`src/rtl/cpu_fifo_responder_if.sv`:
```
// Producer/consumer bus for cpu_fifo_responder: write port, show-ahead read port and status.
interface cpu_fifo_responder_if #(
  parameter int WIDTH = 32,
  parameter int DEPTH = 16
);
  localparam int LW = $clog2(DEPTH) + 1;

  logic             iWR_WRITE;
  logic [WIDTH-1:0] iWR_WRITEDATA;
  logic             oWR_WAITREQUEST;
  logic             iRD_READ;
  logic [WIDTH-1:0] oRD_READDATA;
  logic             oRD_WAITREQUEST;
  logic [LW-1:0]    oLEVEL;
  logic             oFULL;
  logic             oEMPTY;
  logic [15:0]      oUNDERFLOW_CNT;

  modport master (
    output iWR_WRITE, iWR_WRITEDATA, iRD_READ,
    input  oWR_WAITREQUEST, oRD_READDATA, oRD_WAITREQUEST,
    input  oLEVEL, oFULL, oEMPTY, oUNDERFLOW_CNT
  );

  modport slave (
    input  iWR_WRITE, iWR_WRITEDATA, iRD_READ,
    output oWR_WAITREQUEST, oRD_READDATA, oRD_WAITREQUEST,
    output oLEVEL, oFULL, oEMPTY, oUNDERFLOW_CNT
  );
endinterface

```
`src/rtl/cpu_fifo_responder.sv`:
```
// Single-clock FIFO between a writing and a reading bus master, zero-latency show-ahead read,
// optional non-blocking reads on empty that return EMPTY_WORD and count underflows.
module cpu_fifo_responder #(
  parameter int              DEPTH      = 16,
  parameter int              WIDTH      = 32,
  parameter int              NONBLOCK   = 1,
  parameter logic [WIDTH-1:0] EMPTY_WORD = 32'hffffffff
) (
  input logic                 iCLK,
  input logic                 iRESET,
  cpu_fifo_responder_if.slave bus
);
  localparam int AW = $clog2(DEPTH);
  localparam int LW = AW + 1;

  logic [WIDTH-1:0] mem [DEPTH];
  logic [AW-1:0]    wr_ptr;
  logic [AW-1:0]    rd_ptr;
  logic [LW-1:0]    level;
  logic [LW-1:0]    level_nxt;
  logic             full;
  logic             empty;
  logic [15:0]      underflow_cnt;

  logic rd_stall;
  logic rd_accept;
  logic rd_pop;
  logic wr_stall;
  logic wr_accept;
  logic underflow;

  // A read on empty is accepted in non-blocking mode but never pops: no write bypass.
  assign rd_stall  = (NONBLOCK == 0) && bus.iRD_READ && empty;
  assign rd_accept = bus.iRD_READ && !rd_stall;
  assign rd_pop    = rd_accept && !empty;
  assign underflow = (NONBLOCK != 0) && bus.iRD_READ && empty;
  assign wr_stall  = bus.iWR_WRITE && full && !rd_accept;
  assign wr_accept = bus.iWR_WRITE && !wr_stall;

  always_comb begin
    // NOTE: default assignment first so no path leaves level_nxt unassigned (no latch).
    level_nxt = level;
    case ({wr_accept, rd_pop})
      2'b10:   level_nxt = level + LW'(1);
      2'b01:   level_nxt = level - LW'(1);
      default: level_nxt = level;
    endcase
  end

  // NOTE: non-blocking assignments for all clocked state so every register samples pre-edge values.
  always_ff @(posedge iCLK or posedge iRESET) begin
    if (iRESET) begin
      wr_ptr        <= '0;
      rd_ptr        <= '0;
      level         <= '0;
      full          <= 1'b0;
      empty         <= 1'b1;
      underflow_cnt <= '0;
    end else begin
      if (wr_accept) wr_ptr <= wr_ptr + AW'(1);
      if (rd_pop)    rd_ptr <= rd_ptr + AW'(1);
      level <= level_nxt;
      full  <= (level_nxt == LW'(DEPTH));
      empty <= (level_nxt == '0);
      if (underflow && (underflow_cnt != 16'hffff))
        underflow_cnt <= underflow_cnt + 16'd1;
    end
  end

  // NOTE: storage is deliberately not reset; empty masks stale words from the read port.
  always_ff @(posedge iCLK) begin
    if (wr_accept) mem[wr_ptr] <= bus.iWR_WRITEDATA;
  end

  assign bus.oRD_READDATA    = empty ? EMPTY_WORD : mem[rd_ptr];
  assign bus.oRD_WAITREQUEST = rd_stall;
  assign bus.oWR_WAITREQUEST = wr_stall;
  assign bus.oLEVEL          = level;
  assign bus.oFULL           = full;
  assign bus.oEMPTY          = empty;
  assign bus.oUNDERFLOW_CNT  = underflow_cnt;
endmodule
```
`src/flat_wrapper.sv`:
```
// flat-port wrapper written by rule: the top's interface ports become plain ports
module cpu_fifo_responder_flat 
#(
  parameter int              DEPTH      = 16,
  parameter int              WIDTH      = 32,
  parameter int              NONBLOCK   = 1,
  parameter logic [WIDTH-1:0] EMPTY_WORD = 32'hffffffff
)
  (iCLK, iRESET, bus_iWR_WRITE, bus_iWR_WRITEDATA, bus_iRD_READ, bus_oWR_WAITREQUEST, bus_oRD_READDATA, bus_oRD_WAITREQUEST, bus_oLEVEL, bus_oFULL, bus_oEMPTY, bus_oUNDERFLOW_CNT);
  cpu_fifo_responder_if #(.WIDTH(WIDTH), .DEPTH(DEPTH)) bus_i ();
  input logic iCLK;
  input logic iRESET;
  input wire logic [$bits(bus_i.iWR_WRITE)-1:0] bus_iWR_WRITE;
  input wire logic [$bits(bus_i.iWR_WRITEDATA)-1:0] bus_iWR_WRITEDATA;
  input wire logic [$bits(bus_i.iRD_READ)-1:0] bus_iRD_READ;
  output wire logic [$bits(bus_i.oWR_WAITREQUEST)-1:0] bus_oWR_WAITREQUEST;
  output wire logic [$bits(bus_i.oRD_READDATA)-1:0] bus_oRD_READDATA;
  output wire logic [$bits(bus_i.oRD_WAITREQUEST)-1:0] bus_oRD_WAITREQUEST;
  output wire logic [$bits(bus_i.oLEVEL)-1:0] bus_oLEVEL;
  output wire logic [$bits(bus_i.oFULL)-1:0] bus_oFULL;
  output wire logic [$bits(bus_i.oEMPTY)-1:0] bus_oEMPTY;
  output wire logic [$bits(bus_i.oUNDERFLOW_CNT)-1:0] bus_oUNDERFLOW_CNT;
  assign bus_i.iWR_WRITE = bus_iWR_WRITE;
  assign bus_i.iWR_WRITEDATA = bus_iWR_WRITEDATA;
  assign bus_i.iRD_READ = bus_iRD_READ;
  assign bus_oWR_WAITREQUEST = bus_i.oWR_WAITREQUEST;
  assign bus_oRD_READDATA = bus_i.oRD_READDATA;
  assign bus_oRD_WAITREQUEST = bus_i.oRD_WAITREQUEST;
  assign bus_oLEVEL = bus_i.oLEVEL;
  assign bus_oFULL = bus_i.oFULL;
  assign bus_oEMPTY = bus_i.oEMPTY;
  assign bus_oUNDERFLOW_CNT = bus_i.oUNDERFLOW_CNT;
  cpu_fifo_responder #(.DEPTH(DEPTH), .WIDTH(WIDTH), .NONBLOCK(NONBLOCK), .EMPTY_WORD(EMPTY_WORD)) u_core (.iCLK(iCLK), .iRESET(iRESET), .bus(bus_i));
endmodule
```
`config.mk`:
```
export PLATFORM = ihp-sg13g2
export DESIGN_NAME = cpu_fifo_responder_flat
export DESIGN_NICKNAME = d
export VERILOG_FILES = /design/src/rtl/cpu_fifo_responder_if.sv /design/src/rtl/cpu_fifo_responder.sv /design/src/flat_wrapper.sv
export SDC_FILE = /design/constraint.sdc
export NUM_CORES = 1
export LEC_CHECK = 0
export ABC_AREA = 1
export BUFFER_PORTS_ARGS = -buffer_cell sg13g2_buf_2
export CELL_PAD_IN_SITES_DETAIL_PLACEMENT = 0
export CELL_PAD_IN_SITES_GLOBAL_PLACEMENT = 2
export CORE_MARGIN = 20
export CORE_UTILIZATION = 35
export DETAILED_ROUTE_END_ITERATION = 8
export PLACE_DENSITY_LB_ADDON = 0.3
export SYNTH_ARGS = -nofsm -noshare
export SYNTH_HDL_FRONTEND = slang
export SYNTH_SLANG_ARGS = --single-unit
```
`constraint.sdc`:
```
create_clock -name iCLK -period 2.2 [get_ports iCLK]
set_clock_uncertainty 0.1 [all_clocks]
set_input_delay 0.44 -clock iCLK [delete_from_list [all_inputs] [get_ports iCLK]]
set_output_delay 0.44 -clock iCLK [all_outputs]
set_load 0.02 [all_outputs]
```
; ---- After elaboration in Yosys (flattened, before gate mapping)
; Memory sizes are Yosys's and may differ from the RTL's.
; Index checks and enable logic that the tools add are counted.
[classes]
addsub = 5
reduce_logical = 10
n_eq_ne = 4
n_mux = 4
[ops]
columns = op, n
row1 = 32-bit two-way mux, 1
row2 = "16-bit by 1-bit adder with 16-bit output, second input constant", 1
row3 = "16-bit inequality test, second input constant", 1
row4 = 5-bit one-hot mux with 2 select lines, 1
row5 = "4-bit by 1-bit adder with 4-bit output, second input constant", 2
row6 = 1-bit logical AND, 6
row7 = "5-bit by 1-bit adder with 5-bit output, second input constant", 1
row8 = "5-bit equality test, second input constant", 1
row9 = 5-bit zero test, 1
row10 = "5-bit by 1-bit subtractor with 5-bit output, second input constant", 1
row11 = 1-bit zero test, 3
row12 = "2-bit by 1-bit equality test with 1-bit output, second input constant", 1
row13 = "2-bit equality test, second input constant", 1
row14 = 1-bit two-way mux, 2
[totals]
input_bits = 36
memories = 1
word_cells = 30
reg_bits = 31
output_inout_bits = 57
ramBits = 512
[memory_table]
columns = name, words, width, rd, rd_clocked_by_memory_dff, write_ports, line_no
row1 = u_core.mem, 16, 32, 1, 0, 1, cpu_fifo_responder.sv:16  ; logic [WIDTH-1:0] mem [DEPTH];

; ---- Logic depth before layout (Yosys ltp)
; Gate-level depths: netlist of run 1.
[logic_depth]
word_depth = 7
mapped_depth = 15
mapped_depth_nobuf = 13

; ---- Least setup slack after synthesis of run 1
; OpenSTA, ideal clock, no wires.
[synth_path]
path_kind = input-to-reg
from = input port bus_iRD_READ
to = memory u_core.mem[1][0]
t_required_ps = 1970
stages = 9
setup_time_ps = 130
t_arrival_ps = 1577
n_path_buf = 4
slack_ps = 393
path_cell_list = buf_1 nor3_1 nor2_2 buf_1 nand3_1 buf_1 buf_1 nand2_1 o21ai_1
[synth_between]
elab_chain_cells = 6
[synth_rtl]
columns = item, line_no
row1 = "start, declared", flat_wrapper.sv:15  ; input wire logic [$bits(bus_i.iRD_READ)-1:0] bus_iRD_READ;
row2 = 1-bit zero test, cpu_fifo_responder.sv:37  ; assign wr_stall = bus.iWR_WRITE && full && !rd_accept;
row3 = 1-bit logical AND, cpu_fifo_responder.sv:37
row4 = net bus_oWR_WAITREQUEST, flat_wrapper.sv:16  ; output wire logic [$bits(bus_i.oWR_WAITREQUEST)-1:0] bus_oWR_WAITREQUEST;
row5 = 1-bit zero test, cpu_fifo_responder.sv:38  ; assign wr_accept = bus.iWR_WRITE && !wr_stall;
row6 = 1-bit logical AND, cpu_fifo_responder.sv:38
row7 = 1-bit two-way mux, cpu_fifo_responder.sv:72  ; if (wr_accept) mem[wr_ptr] <= bus.iWR_WRITEDATA;
row8 = 1-bit two-way mux (implied by the code), cpu_fifo_responder.sv:72
row9 = "end, declared", cpu_fifo_responder.sv:16
; The timed path passes the listed nets, and every way through them passes these cells.

; ---- Final worst setup path of run 1
[layout_path]
from = register u_core.rd_ptr[0]
to = output port bus_oRD_READDATA[27]
[layout_between]
elab_chain_cells = 2
[layout_rtl]
columns = item, line_no
row1 = "start, declared", cpu_fifo_responder.sv:18  ; logic [AW-1:0] rd_ptr;
row2 = "start signal, assigned", cpu_fifo_responder.sv:61  ; if (rd_pop) rd_ptr <= rd_ptr + AW'(1);
row3 = memory read 16 x 32 bit, -
row4 = 32-bit two-way mux, cpu_fifo_responder.sv:75  ; assign bus.oRD_READDATA = empty ? EMPTY_WORD : mem[rd_ptr];
row5 = "end, declared", flat_wrapper.sv:17  ; output wire logic [$bits(bus_i.oRD_READDATA)-1:0] bus_oRD_READDATA;
; No other way between the ends.

==> metrics.txt, run 1 <==
# TYPE chip_impl_metric gauge
chip_impl_info{name="outcome",value="finished, violations left"} 1
chip_impl_info{name="violations",value="fanout limit"} 1
chip_impl_metric{name="wire_per_inst",unit="um"} 29.33
chip_impl_metric{name="start_util",unit="%"} 35.35
chip_impl_metric{name="via_count",unit=""} 21370
chip_impl_metric{name="routed_via_density",unit=""} 5.729
chip_impl_metric{name="grt_antenna_before_repair",unit=""} 0
chip_impl_metric{name="clk_transition_reported_paths",unit="ns"} 0.03
chip_impl_info{name="crit_path_start",value="u_core.rd_ptr[0]$_DFFE_PP0P_"} 1
chip_impl_metric{name="antenna_cells_inserted",unit=""} 0
chip_impl_metric{name="layout-drive-gt1-share",unit="%"} 10.91
chip_impl_metric{name="stdcell_area",unit="um2"} 57730
chip_impl_metric{name="yosysWarnings",unit=""} 1
chip_impl_metric{name="clock_tree.htree_level_count",unit=""} 4
chip_impl_metric{name="drv_cap",unit=""} 0
chip_impl_metric{name="postSynthCellCount",unit=""} 2834
chip_impl_metric{name="postRouteAntennaNets",unit=""} 0
chip_impl_info{name="timing.critical_path.from_type",value="register"} 1
chip_impl_info{name="ys_top_cells_by_area",value="sg13g2_dfrbpq_1, sg13g2_o21ai_1, sg13g2_nand2_1"} 1
chip_impl_metric{name="seq_area_frac_synth",unit="%"} 57.91
chip_impl_metric{name="max-vdd-ir-drop",unit="mV"} 23.49
chip_impl_metric{name="wl_metal3",unit="um"} 49610
chip_impl_metric{name="setup-violations-final",unit=""} 0
chip_impl_metric{name="post_route_metal2_wirelength",unit="um"} 57970
chip_impl_metric{name="layout_worst_path_cycle_share",unit="%"} 99.01
chip_impl_metric{name="drt_iter0_markers",unit=""} 895
chip_impl_metric{name="fin_worst_hold_slack",unit="ns"} 0.1839
chip_impl_info{name="crit_path_max_delay_cell_type",value="sg13g2_dfrbpq_2"} 1
chip_impl_metric{name="grt_overflow",unit=""} 0
chip_impl_metric{name="die_w",unit="um"} 402.3
chip_impl_metric{name="yosys_register_bits",unit=""} 543
chip_impl_metric{name="fin_total_pwr",unit="W"} 0.04266
chip_impl_metric{name="holdBufCountCts",unit=""} 0
chip_impl_metric{name="period_needed",unit="ns"} 2.178
chip_impl_metric{name="fmax",unit="MHz"} 459.1
chip_impl_info{name="worstPathCellList",value="buf_2 -> inv_4 -> buf_8 -> buf_4 -> nand2b_1 -> nand3_1 -> a22oi_1 -> nor2_1 -> o21ai_1 -> buf_2"} 1
chip_impl_metric{name="power.static_leakage",unit="nW"} 4842
chip_impl_info{name="min-delay-path-class",value="register to register"} 1
chip_impl_metric{name="relSlewSlack",unit="%"} 83.95
chip_impl_metric{name="fanout_violations",unit=""} 1
chip_impl_metric{name="synthDistinctLibCells",unit=""} 29
chip_impl_metric{name="utilization",unit="%"} 44.42
chip_impl_metric{name="grt_use_total",unit="%"} 8.780
chip_impl_metric{name="worstPathRequired",unit="ns"} 1.66
chip_impl_metric{name="slowest_delay",unit="ns"} 0.24
chip_impl_metric{name="maximum_number_of_pins_on_one_net_before_global_route_repair",unit=""} 17
chip_impl_metric{name="floorplan.die.height",unit="um"} 402.3
chip_impl_metric{name="area_share_of_the_largest_cell_type_after_synthesis",unit="%"} 57.91
chip_impl_metric{name="fp.dieArea",unit="um2"} 161800
chip_impl_metric{name="cp.buffers_inverters",unit=""} 5
chip_impl_metric{name="finish.net_count",unit=""} 3755
chip_impl_metric{name="report.final.hold_viol_count",unit=""} 0
chip_impl_info{name="critical_path.top_delay_family",value="buffers and inverters"} 1
chip_impl_metric{name="worst_ep_arrival_time",unit="ns"} 1.64
chip_impl_info{name="post_synthesis_cell_type_with_the_largest_combined_area",value="sg13g2_dfrbpq_1"} 1
chip_impl_metric{name="metal4RoutedLength",unit="um"} 1805
chip_impl_metric{name="r2r_cells",unit=""} 12
chip_impl_metric{name="slew_viol_final",unit=""} 0
chip_impl_metric{name="first_pass_grt_wire_length",unit="um"} 164100
chip_impl_info{name="worst-setup-path-type",value="register to output port"} 1
chip_impl_info{name="critical_path.reg2reg.endpoint",value="u_core.bus.oUNDERFLOW_CNT[4]$_DFFE_PP0P_"} 1
chip_impl_metric{name="port_buffers",unit=""} 91
chip_impl_metric{name="synthToLayoutAreaGrowth",unit="%"} 25.66
chip_impl_metric{name="rrSetupSlack",unit="ns"} 0.20
chip_impl_metric{name="cp_num_cells",unit=""} 10
chip_impl_metric{name="clock_sink_count",unit=""} 543
chip_impl_metric{name="post-dp-hpwl",unit="um"} 82870
chip_impl_metric{name="power_density",unit="nW/um2"} 739.0
chip_impl_metric{name="totalNegativeSetupSlack",unit="ns"} 0
chip_impl_metric{name="ioPinCount",unit=""} 93
chip_impl_metric{name="first_global_vias",unit=""} 22360
chip_impl_metric{name="synth.avg_cell_area",unit="um2"} 16.21
chip_impl_metric{name="finalWeightedCongestion",unit=""} 0.4766
chip_impl_metric{name="cts_made_buffers",unit=""} 85
chip_impl_metric{name="placed_area",unit="um2"} 52200
chip_impl_metric{name="cts.path.max_buffers",unit=""} 3
chip_impl_metric{name="latest_clock_arrival_within_the_worst_skew_pair",unit="ns"} 0.34
chip_impl_info{name="worst_setup_ep",value="bus_oRD_READDATA[27]"} 1
chip_impl_metric{name="core-area",unit="um2"} 130000
chip_impl_metric{name="crit_fanout",unit=""} 7
chip_impl_metric{name="area_of_the_mapped_netlist",unit="um2"} 45940
chip_impl_metric{name="num_tap_cells",unit=""} 0
chip_impl_info{name="end_kind",value="output port"} 1
chip_impl_metric{name="drt-pass1-iter-count",unit=""} 5
chip_impl_info{name="tritoncts",value="done"} 1
chip_impl_info{name="crit_path_frequent_cell",value="sg13g2_buf_2"} 1
chip_impl_info{name="clock-root-buffer",value="sg13g2_buf_16"} 1
chip_impl_metric{name="tightest_slew",unit="ns"} 0.4025
chip_impl_metric{name="drt_drc_violations_left",unit=""} 0
chip_impl_info{name="r2r-start",value="u_core.bus.oUNDERFLOW_CNT[0]$_DFFE_PP0P_"} 1
chip_impl_metric{name="wl",unit="um"} 109400
chip_impl_info{name="grt_setup_unrepaired",value="true"} 1
chip_impl_metric{name="core.rowCount",unit=""} 95
==> layout make-up <==
cell class / instances / area, um2
Fill cell: 7877 / 72240
Tie cell: 513 / 3723
Multi-Input combinational cell: 1959 / 17010
Timing Repair Buffer: 544 / 5568
Clock buffer: 97 / 4400
Clock inverter: 1 / 5.443
Inverter: 73 / 411.9
Sequential cell: 543 / 26610
==> where the power goes <==
group	switching (W)	total (W)	internal (W)
logic	0.00695	0.0122	0.00523
clock network	0.00318	0.00958	0.00640
registers	0.00156	0.0209	0.0193
==> logic make-up after synthesis <==
kind of cell              after synthesis  synth area share (%)
DFF                                   543                 57.91
buffers and inverters                 330                 5.111
muxes                                   4                0.1580
AOI/OAI and AO/OA                     720                 14.72
and+or+nand+nor                      1220                 21.59
other                                   2               0.03160
xor gates and xnor gates               15                0.4740
==> per-stage QoR <==
stage,instances,setup slack [ns]
finish,3730,0.02174
floorplan,3345,0.3929
CTS,3715,-0.09570
global placement,3611,0.07224
detailed placement,3611,0.04509
global route,3730,-0.1463
==> layout by cell type (no fill, tap or decap) <==
| master | synthesis | final |
|---|---|---|
| sg13g2_nor3_1 | 10 | 10 |
| sg13g2_o21ai_1 | 492 | 492 |
| sg13g2_tielo | 1 | 1 |
| sg13g2_nor2_1 | 104 | 103 |
| sg13g2_dfrbpq_2 | 0 | 4 |
| sg13g2_buf_2 | 4 | 169 |
| sg13g2_nor3_2 | 3 | 3 |
| sg13g2_xnor2_1 | 12 | 12 |
| sg13g2_nand2_1 | 562 | 561 |
| sg13g2_tiehi | 1 | 512 |
| sg13g2_nand4_1 | 1 | 1 |
| sg13g2_a21oi_2 | 0 | 5 |
| sg13g2_a221oi_1 | 28 | 28 |
| sg13g2_mux2_1 | 4 | 4 |
| sg13g2_a21oi_1 | 155 | 150 |
| sg13g2_inv_1 | 72 | 68 |
| sg13g2_and2_1 | 4 | 4 |
| sg13g2_buf_16 | 1 | 103 |
| sg13g2_buf_8 | 1 | 42 |
| sg13g2_dfrbpq_1 | 543 | 539 |
| sg13g2_a22oi_1 | 45 | 45 |
| sg13g2_xor2_1 | 3 | 3 |
| sg13g2_inv_4 | 0 | 1 |
| sg13g2_buf_1 | 248 | 272 |
| sg13g2_nand3_1 | 291 | 291 |
| sg13g2_nand2b_1 | 218 | 218 |
| sg13g2_buf_4 | 3 | 55 |
| sg13g2_inv_2 | 1 | 5 |
| sg13g2_nor2b_1 | 8 | 8 |
| sg13g2_nand3b_1 | 1 | 1 |
| sg13g2_nor2_2 | 3 | 4 |
| sg13g2_nand2_2 | 15 | 16 |
==> tightest hold or removal path: stages (launching register included) <==
cell             delay (ns)
sg13g2_dfrbpq_1        0.17
sg13g2_nand2_1         0.04
sg13g2_o21ai_1         0.04
==> sequential cells by signal, indices dropped and copies added (netlist names) <==
| name | count |
|---|---|
| u_core.mem | 512 |
| u_core.bus.oUNDERFLOW_CNT | 16 |
| u_core.bus.oLEVEL | 5 |
| u_core.rd_ptr | 4 |
| u_core.wr_ptr | 4 |
| u_core.bus.oEMPTY | 1 |
| u_core.bus.oFULL | 1 |
==> worst min-delay path by stage <==
stage	cells past startpoint	slack, ns	from	end
after floorplan	2	0.17	u_core.mem[0][0]$_DFFE_PP_	u_core.mem[0][0]$_DFFE_PP_
after global placement	2	0.18	u_core.mem[5][4]$_DFFE_PP_	u_core.mem[5][4]$_DFFE_PP_
after detailed placement	2	0.18	u_core.mem[9][4]$_DFFE_PP_	u_core.mem[9][4]$_DFFE_PP_
after CTS	3	0.14	bus_iWR_WRITEDATA[26]	u_core.mem[7][26]$_DFFE_PP_
after global routing	3	0.14	bus_iWR_WRITEDATA[26]	u_core.mem[7][26]$_DFFE_PP_
final	2	0.18	u_core.mem[9][4]$_DFFE_PP_	u_core.mem[9][4]$_DFFE_PP_
==> repair_timing <==
action                                  4_1_cts  5_1_grt
endpoints found under the setup margin       32       41
pin swaps                                    19       42
hold endpoints to repair                      0        0
gates resized for setup                      90       90
setup buffers                                 8       15
==> cells in the mapped netlist, drive strengths merged <==
| library cell | number |
|---|---|
| a22oi | 45 |
| a221oi | 28 |
| nand3 | 291 |
| xnor2 | 12 |
| nor2b | 8 |
| a21oi | 155 |
| nand2 | 577 |
| inv | 73 |
| buf | 257 |
| mux2 | 4 |
| o21ai | 492 |
| tiehi | 1 |
| tielo | 1 |
| nand3b | 1 |
| nand2b | 218 |
| and2 | 4 |
| nor2 | 107 |
| nand4 | 1 |
| dfrbpq | 543 |
| nor3 | 13 |
| xor2 | 3 |
==> per-layer routing <==
layer	global-route usage, %	vias up	part of all wire [%]
Metal5	0	-	0
Metal4	0.1066	0	1.7
Metal2	20.89	9876	53
Metal3	14.69	277	45
Metal1	-	11220	-
(Power assumes the default switching activity.)
==> inputs of run 2 (changes only) <==
--- a/config.mk
+++ b/config.mk
@@ -9,8 +9,9 @@
 export BUFFER_PORTS_ARGS = -buffer_cell sg13g2_buf_2
 export CELL_PAD_IN_SITES_DETAIL_PLACEMENT = 0
 export CELL_PAD_IN_SITES_GLOBAL_PLACEMENT = 2
-export CORE_MARGIN = 20
+export CORE_MARGIN = 30
 export CORE_UTILIZATION = 35
+export CTS_CLUSTER_DIAMETER = 100
 export DETAILED_ROUTE_END_ITERATION = 8
 export PLACE_DENSITY_LB_ADDON = 0.3
 export SYNTH_ARGS = -nofsm -noshare
==> constraint.sdc (replaced) <==
create_clock -name iCLK -period 2.1 [get_ports iCLK]
set_clock_uncertainty 0.1 [all_clocks]
set_input_delay 0.42 -clock iCLK [delete_from_list [all_inputs] [get_ports iCLK]]
set_output_delay 0.42 -clock iCLK [all_outputs]
set_load 0.02 [all_outputs]
==> run 2 against run 1 <==
Net effect:
- the run ends with fanout limit, setup timing unresolved
- final cell count decreased by 0.54%
- count of clock-buffer cells in the layout stayed put
- design area decreased by 0.12%
- total power rose by 4.5%
- critical path depth decreased by 1
- sequential share of layout area about the same
- register-to-register slack gained 0.06 ns
- critical path type unchanged
- largest cell class unchanged
- largest power group unchanged
==> metrics.txt, run 2 (same netlist as run 1, synthesis figures left out) <==
# TYPE chip_impl_metric gauge
chip_impl_metric{name="fmax",unit="MHz"} 461.9
chip_impl_info{name="grt_setup_unrepaired",value="true"} 1
chip_impl_metric{name="cts.path.max_buffers",unit=""} 3
chip_impl_metric{name="worst_ep_arrival_time",unit="ns"} 1.64
chip_impl_info{name="r2r-start",value="u_core.bus.oUNDERFLOW_CNT[0]$_DFFE_PP0P_"} 1
chip_impl_metric{name="slew_viol_final",unit=""} 0
chip_impl_metric{name="groute.layer.metal4.usage",unit="%"} 0.07267
chip_impl_metric{name="clock_tree.htree_level_count",unit=""} 4
chip_impl_metric{name="setup-violations-final",unit=""} 13
chip_impl_metric{name="sequential_cell_area",unit="um2"} 26600
chip_impl_metric{name="core-area",unit="um2"} 130000
chip_impl_metric{name="largest_reg_flops",unit=""} 512
chip_impl_metric{name="global_route.usage.metal2",unit="%"} 19.16
chip_impl_info{name="crit_path_start",value="u_core.rd_ptr[0]$_DFFE_PP0P_"} 1
chip_impl_info{name="layout_common_cells",value="sg13g2_nand2_1, sg13g2_dfrbpq_1, sg13g2_tiehi"} 1
chip_impl_metric{name="relSlewSlack",unit="%"} 88.43
chip_impl_metric{name="grt_antenna_before_repair",unit=""} 0
chip_impl_info{name="tritoncts",value="done"} 1
chip_impl_metric{name="floorplan.die.height",unit="um"} 422.3
chip_impl_metric{name="r2r_cells",unit=""} 11
chip_impl_metric{name="drv_cap",unit=""} 0
chip_impl_metric{name="stdcell_area",unit="um2"} 57660
chip_impl_metric{name="finish.net_count",unit=""} 3735
chip_impl_metric{name="routed_via_density",unit=""} 5.798
chip_impl_metric{name="port_buffers",unit=""} 91
chip_impl_info{name="worst_setup_ep",value="bus_oRD_READDATA[30]"} 1
chip_impl_metric{name="core.rowCount",unit=""} 95
chip_impl_metric{name="global_route.usage.metal3",unit="%"} 13.36
chip_impl_info{name="clock-root-buffer",value="sg13g2_buf_16"} 1
chip_impl_metric{name="start_util",unit="%"} 35.35
chip_impl_metric{name="fanout_violations",unit=""} 1
chip_impl_info{name="layout_commonest_cell",value="sg13g2_nand2_1"} 1
chip_impl_info{name="end_kind",value="output port"} 1
chip_impl_info{name="violations",value="fanout limit, setup timing"} 1
chip_impl_info{name="largest_register",value="u_core.mem"} 1
chip_impl_metric{name="grt_overflow",unit=""} 0
chip_impl_metric{name="first_pass_grt_wire_length",unit="um"} 165100
chip_impl_metric{name="worstPathRequired",unit="ns"} 1.58
chip_impl_info{name="worst-setup-path-type",value="register to output port"} 1
chip_impl_info{name="global_route.peak_usage_layer",value="Metal2"} 1
chip_impl_metric{name="postRouteAntennaNets",unit=""} 0
chip_impl_info{name="critical_path.reg2reg.endpoint",value="u_core.bus.oUNDERFLOW_CNT[6]$_DFFE_PP0P_"} 1
chip_impl_metric{name="die_w",unit="um"} 422.3
chip_impl_info{name="outcome",value="finished, violations left"} 1
chip_impl_info{name="timing.critical_path.from_type",value="register"} 1
chip_impl_metric{name="post-dp-hpwl",unit="um"} 83950
chip_impl_metric{name="fillerInstances",unit=""} 7922
chip_impl_info{name="min-delay-path-class",value="input pin to register"} 1
chip_impl_metric{name="crit_fanout",unit=""} 7
chip_impl_metric{name="layout_worst_path_cycle_share",unit="%"} 103.1
chip_impl_metric{name="drt_iter0_markers",unit=""} 1013
chip_impl_metric{name="holdBufCountCts",unit=""} 0
chip_impl_metric{name="grt_use_total",unit="%"} 8.014
chip_impl_metric{name="whs_path_depth",unit=""} 3
chip_impl_metric{name="tightest_slew",unit="ns"} 0.2900
chip_impl_metric{name="wl",unit="um"} 110900
chip_impl_metric{name="power.static_leakage",unit="nW"} 4842
chip_impl_metric{name="layout-drive-gt1-share",unit="%"} 11.19
chip_impl_metric{name="ioPinCount",unit=""} 93
chip_impl_metric{name="rrSetupSlack",unit="ns"} 0.26
chip_impl_metric{name="area_of_combinational_cells_with_multiple_inputs",unit="um2"} 17010
chip_impl_metric{name="period_needed",unit="ns"} 2.165
chip_impl_metric{name="synthToLayoutAreaGrowth",unit="%"} 25.51
chip_impl_metric{name="power_density",unit="nW/um2"} 773.4
chip_impl_metric{name="timing.final.ws_setup",unit="ns"} -0.06479
chip_impl_metric{name="max-vdd-ir-drop",unit="mV"} 19.99
chip_impl_metric{name="drt-pass1-iter-count",unit=""} 5
chip_impl_metric{name="report.final.hold_viol_count",unit=""} 0
chip_impl_metric{name="fp.dieArea",unit="um2"} 178300
chip_impl_metric{name="clk_transition_reported_paths",unit="ns"} 0.03
chip_impl_metric{name="num_tap_cells",unit=""} 0
chip_impl_metric{name="placement.setup.worst_slack",unit="ns"} 0.05473
chip_impl_metric{name="wire_per_inst",unit="um"} 29.88
chip_impl_metric{name="drt_drc_violations_left",unit=""} 0
chip_impl_metric{name="finalWeightedCongestion",unit=""} 0.4751
chip_impl_metric{name="first_global_vias",unit=""} 22220
chip_impl_metric{name="cts_made_buffers",unit=""} 85
chip_impl_metric{name="clock_sink_count",unit=""} 543
chip_impl_metric{name="maximum_number_of_pins_on_one_net_before_global_route_repair",unit=""} 17
chip_impl_metric{name="latest_clock_arrival_within_the_worst_skew_pair",unit="ns"} 0.34
chip_impl_metric{name="via_count",unit=""} 21510
chip_impl_metric{name="antenna_cells_inserted",unit=""} 0
chip_impl_metric{name="placed_area",unit="um2"} 52420
run 2: cell types whose count changed in the layout (fill, tap and decap cells not counted), sizes merged:
cell	before	now
buf	641	621
run 2: area by class of cell:
cell class	instances	share of cell area [%]
tie	513	6.457
sequential	543	46.14
clock inverter	1	0.009440
inverter	73	0.7143
clock buffer	97	7.631
timing repair buffer	524	9.547
multi-input combinational	1959	29.50
run 2: how the worst min path moves through the flow:
stage                                       startpoint                           end  slack [ns]
after floorplan             u_core.mem[0][0]$_DFFE_PP_    u_core.mem[0][0]$_DFFE_PP_        0.17
after global placement     u_core.mem[13][6]$_DFFE_PP_   u_core.mem[13][6]$_DFFE_PP_        0.18
after detailed placement  u_core.mem[12][31]$_DFFE_PP_  u_core.mem[12][31]$_DFFE_PP_        0.18
after CTS                        bus_iWR_WRITEDATA[12]  u_core.mem[11][12]$_DFFE_PP_        0.11
after global routing             bus_iWR_WRITEDATA[12]  u_core.mem[11][12]$_DFFE_PP_        0.12
final                            bus_iWR_WRITEDATA[12]  u_core.mem[11][12]$_DFFE_PP_        0.18
run 2: timing repair:
action | in CTS | in global routing
endpoints found under the setup margin | 32 | 32
setup buffers | 5 | 5
pin swaps | 30 | 30
gates resized for setup | 112 | 31
run 2: report_power, final:
| group | total (W) | switching (W) | internal (W) |
|---|---|---|---|
| Clock | 0.00999 | 0.00329 | 0.00670 |
| Sequential | 0.0219 | 0.00163 | 0.0203 |
| Combinational | 0.0127 | 0.00726 | 0.00546 |
| Total | 0.0446 | 0.0122 | 0.0324 |
run 2: layer usage:
layer   wire length (um)  up-vias
Metal2             58590     9974
Metal1                 -    11180
Metal3             50090      349
Metal5                35        -
Metal4              2149        5
run 2: worst max-delay path, stage by stage (launching register included):
cell and delay (ns):
sg13g2_dfrbpq_2 0.27, sg13g2_nor2_2 0.10, sg13g2_buf_8 0.11, sg13g2_buf_16 0.08, sg13g2_buf_4 0.07, sg13g2_a221oi_1 0.15
sg13g2_nor2_1 0.06, sg13g2_o21ai_1 0.09, sg13g2_nand3_1 0.21, sg13g2_buf_2 0.16
run 2: per-stage QoR:
step	std cells	util (%)	TNS [ns]	hold WS, ns	power [W]
2_1_floorplan	3345	-	0	0.1657	0.02886
3_3_place_gp	3604	40.33	0	0.1754	0.03371
3_5_place_dp	3604	40.33	0	0.1789	0.03395
4_1_cts	3706	44.18	-2.360	0.1142	0.04464
5_1_grt	3710	44.37	-5.940	0.1178	0.04696
6_report	3710	44.37	-0.2592	0.1766	0.04459
==> inputs of run 3 (changes only) <==
--- a/config.mk
+++ b/config.mk
@@ -10,7 +10,7 @@
 export CELL_PAD_IN_SITES_DETAIL_PLACEMENT = 0
 export CELL_PAD_IN_SITES_GLOBAL_PLACEMENT = 2
 export CORE_MARGIN = 30
-export CORE_UTILIZATION = 35
+export CORE_UTILIZATION = 41
 export CTS_CLUSTER_DIAMETER = 100
 export DETAILED_ROUTE_END_ITERATION = 8
 export PLACE_DENSITY_LB_ADDON = 0.3
==> run 3 against run 2 <==
Net effect:
- the run still ends with fanout limit, setup timing unresolved
- via count rose by 1.8%
- hold slack got worse by 0.016 ns
- count of clock-buffer cells in the layout rose by 2
- die area fell by 13%
- largest power group unchanged
- first-iteration DRC count rose by 7.8%
- maximum frequency rose by 2.1%
- routed wire length fell by 2.9%
- worst setup slack improved by 0.044 ns
- non-clock buffer count rose by 27
- combinational power rose by 8%
- utilization rose by 8.6 points
==> metrics.txt, run 3 (same netlist as run 1, synthesis figures left out) <==
# TYPE chip_impl_metric gauge
chip_impl_metric{name="drv_cap",unit=""} 0
chip_impl_metric{name="worstPathRequired",unit="ns"} 1.58
chip_impl_info{name="critical_path.reg2reg.endpoint",value="u_core.bus.oUNDERFLOW_CNT[7]$_DFFE_PP0P_"} 1
chip_impl_metric{name="synthToLayoutAreaGrowth",unit="%"} 28.08
chip_impl_metric{name="grt_overflow",unit=""} 0
chip_impl_metric{name="fanout_violations",unit=""} 1
chip_impl_metric{name="clock_tree.htree_level_count",unit=""} 4
chip_impl_info{name="outcome",value="finished, violations left"} 1
chip_impl_metric{name="fin_total_pwr",unit="W"} 0.04564
chip_impl_info{name="hold_path_end",value="u_core.mem[11][21]$_DFFE_PP_"} 1
chip_impl_info{name="clock-root-buffer",value="sg13g2_buf_16"} 1
chip_impl_metric{name="layout-drive-gt1-share",unit="%"} 11.77
chip_impl_metric{name="post_layout_nonfiller_instances",unit=""} 3738
chip_impl_metric{name="first_pass_grt_wire_length",unit="um"} 161300
chip_impl_info{name="timing.critical_path.from_type",value="register"} 1
chip_impl_metric{name="drt_drc_violations_left",unit=""} 0
chip_impl_metric{name="postRouteAntennaNets",unit=""} 0
chip_impl_metric{name="fp.dieArea",unit="um2"} 155800
chip_impl_metric{name="slew_viol_final",unit=""} 0
chip_impl_metric{name="tightest_slew",unit="ns"} 0.5511
chip_impl_info{name="min-delay-path-class",value="input pin to register"} 1
chip_impl_metric{name="place.detailed.instances",unit=""} 3624
chip_impl_metric{name="wl",unit="um"} 107600
chip_impl_metric{name="core-area",unit="um2"} 111100
chip_impl_metric{name="drt-pass1-iter-count",unit=""} 5
chip_impl_info{name="hold_path_origin",value="bus_iWR_WRITEDATA[21]"} 1
chip_impl_metric{name="r2r_cells",unit=""} 12
chip_impl_metric{name="clock_sink_count",unit=""} 543
chip_impl_info{name="layout_commonest_cell",value="sg13g2_nand2_1"} 1
chip_impl_metric{name="largest_reg_flops",unit=""} 512
chip_impl_metric{name="holdBufCountCts",unit=""} 0
chip_impl_metric{name="whs_path_depth",unit=""} 3
chip_impl_metric{name="antenna_cells_inserted",unit=""} 0
chip_impl_info{name="grt_setup_unrepaired",value="true"} 1
chip_impl_metric{name="finalWeightedCongestion",unit=""} 0.4781
chip_impl_info{name="tritoncts",value="done"} 1
chip_impl_metric{name="post-dp-hpwl",unit="um"} 81100
chip_impl_metric{name="port_buffers",unit=""} 91
chip_impl_info{name="largest_register",value="u_core.mem"} 1
chip_impl_metric{name="core.rowCount",unit=""} 88
chip_impl_metric{name="setup-violations-final",unit=""} 3
chip_impl_metric{name="latest_clock_arrival_within_the_worst_skew_pair",unit="ns"} 0.34
chip_impl_metric{name="power.static_leakage",unit="nW"} 3659
chip_impl_metric{name="grt_antenna_before_repair",unit=""} 1
chip_impl_info{name="r2r-start",value="u_core.bus.oUNDERFLOW_CNT[0]$_DFFE_PP0P_"} 1
chip_impl_metric{name="layout_worst_path_cycle_share",unit="%"} 101.0
chip_impl_metric{name="power_density",unit="nW/um2"} 775.7
chip_impl_metric{name="grt_use_total",unit="%"} 8.915
chip_impl_metric{name="cts_made_buffers",unit=""} 86
chip_impl_metric{name="ioPinCount",unit=""} 93
chip_impl_metric{name="period_needed",unit="ns"} 2.121
chip_impl_metric{name="floorplan.die.height",unit="um"} 394.7
chip_impl_metric{name="timing.final.ws_setup",unit="ns"} -0.02101
chip_impl_metric{name="clk_transition_reported_paths",unit="ns"} 0.03
chip_impl_metric{name="report.final.hold_viol_count",unit=""} 0
chip_impl_info{name="layout_common_cells",value="sg13g2_nand2_1, sg13g2_dfrbpq_1, sg13g2_tiehi"} 1
chip_impl_info{name="worst-setup-path-type",value="register to output port"} 1
chip_impl_metric{name="maximum_number_of_pins_on_one_net_before_global_route_repair",unit=""} 17
chip_impl_metric{name="drt_iter0_markers",unit=""} 1092
chip_impl_metric{name="crit_fanout",unit=""} 7
chip_impl_metric{name="finish.net_count",unit=""} 3763
chip_impl_info{name="violations",value="fanout limit, setup timing"} 1
chip_impl_metric{name="fmax",unit="MHz"} 471.5
chip_impl_metric{name="via_count",unit=""} 21900
chip_impl_metric{name="first_global_vias",unit=""} 22210
chip_impl_metric{name="cts.path.max_buffers",unit=""} 3
chip_impl_metric{name="fillerInstances",unit=""} 6192
chip_impl_metric{name="rrSetupSlack",unit="ns"} 0.26
chip_impl_metric{name="wire_per_inst",unit="um"} 28.80
chip_impl_metric{name="start_util",unit="%"} 41.34
chip_impl_metric{name="relSlewSlack",unit="%"} 78.02
chip_impl_info{name="end_kind",value="output port"} 1
chip_impl_metric{name="worst_ep_arrival_time",unit="ns"} 1.60
chip_impl_metric{name="routed_via_density",unit=""} 5.858
chip_impl_metric{name="num_tap_cells",unit=""} 0
chip_impl_metric{name="max-vdd-ir-drop",unit="mV"} 41.31
chip_impl_metric{name="die_w",unit="um"} 394.7
-- run 3: cell types whose count changed in the layout (fill, tap and decap cells not counted), sizes merged --
cell,change
buf,+29
inv,-1
-- run 3: power breakdown --
part           internal [W]  switching (W)
logic               0.00629        0.00738
registers            0.0203        0.00162
clock network       0.00680        0.00328
-- run 3: final cells by class --
type | instances | area, um2 | area share (%)
timing repair buffer | 551 | 6563 | 11.15
multi-input combinational | 1959 | 17060 | 28.99
inverter | 73 | 417.3 | 0.7092
sequential | 543 | 26610 | 45.22
tie | 513 | 3723 | 6.328
clock buffer | 99 | 4469 | 7.595
-- run 3: stage by stage --
| step | hold WS (ns) | utilization (%) | setup slack (ns) | setup TNS, ns | instance area (um2) |
|---|---|---|---|---|---|
| after CTS | 0.1096 | 51.79 | -0.06935 | -0.5785 | 57550 |
| after floorplan | 0.1657 | - | 0.3129 | 0 | 49650 |
| final | 0.1605 | 52.95 | -0.02101 | -0.04416 | 58840 |
| after global placement | 0.1750 | 47.13 | -0.01464 | -0.02293 | 52370 |
| after detailed placement | 0.1789 | 47.13 | 0.0009268 | 0 | 52370 |
| after global routing | 0.1269 | 52.95 | -0.1657 | -3.185 | 58840 |
-- run 3: what timing repair did --
action,4_1_cts,5_1_grt
setup buffers,5,12
pin swaps,30,71
setup endpoints to repair,32,40
gates resized for setup,141,116
-- run 3: worst max-delay path, stage by stage, from the launching register on --
cell	delay, ns
sg13g2_dfrbpq_2	0.26
sg13g2_buf_8	0.12
sg13g2_buf_16	0.07
sg13g2_mux2_1	0.15
sg13g2_a221oi_1	0.14
sg13g2_nor2_1	0.08
sg13g2_o21ai_1	0.13
sg13g2_nand3_1	0.16
sg13g2_buf_2	0.14
-- run 3: worst max-delay path by stage --
stage                                      start                    endpoint  slack [ns]
floorplan                           bus_iRD_READ  u_core.mem[1][0]$_DFFE_PP_        0.31
global placement                   bus_iWR_WRITE  u_core.mem[3][8]$_DFFE_PP_       -0.01
detailed placement                  bus_iRD_READ  u_core.mem[3][8]$_DFFE_PP_      0.0009
CTS                 u_core.rd_ptr[0]$_DFFE_PP0P_        bus_oRD_READDATA[30]       -0.07
global route        u_core.rd_ptr[0]$_DFFE_PP0P_        bus_oRD_READDATA[27]       -0.17
finish              u_core.rd_ptr[0]$_DFFE_PP0P_        bus_oRD_READDATA[14]       -0.02
-- run 3: metal layers --
metal   up-vias  track usage (%)  part of all wire [%]  wire [um]
Metal3      453            14.41                    44      47670
Metal5        -                0                 0.055         59
Metal1    11240                -                     -          -
Metal4        6           0.1161                   2.7       2908
Metal2    10200            21.84                    53      57010
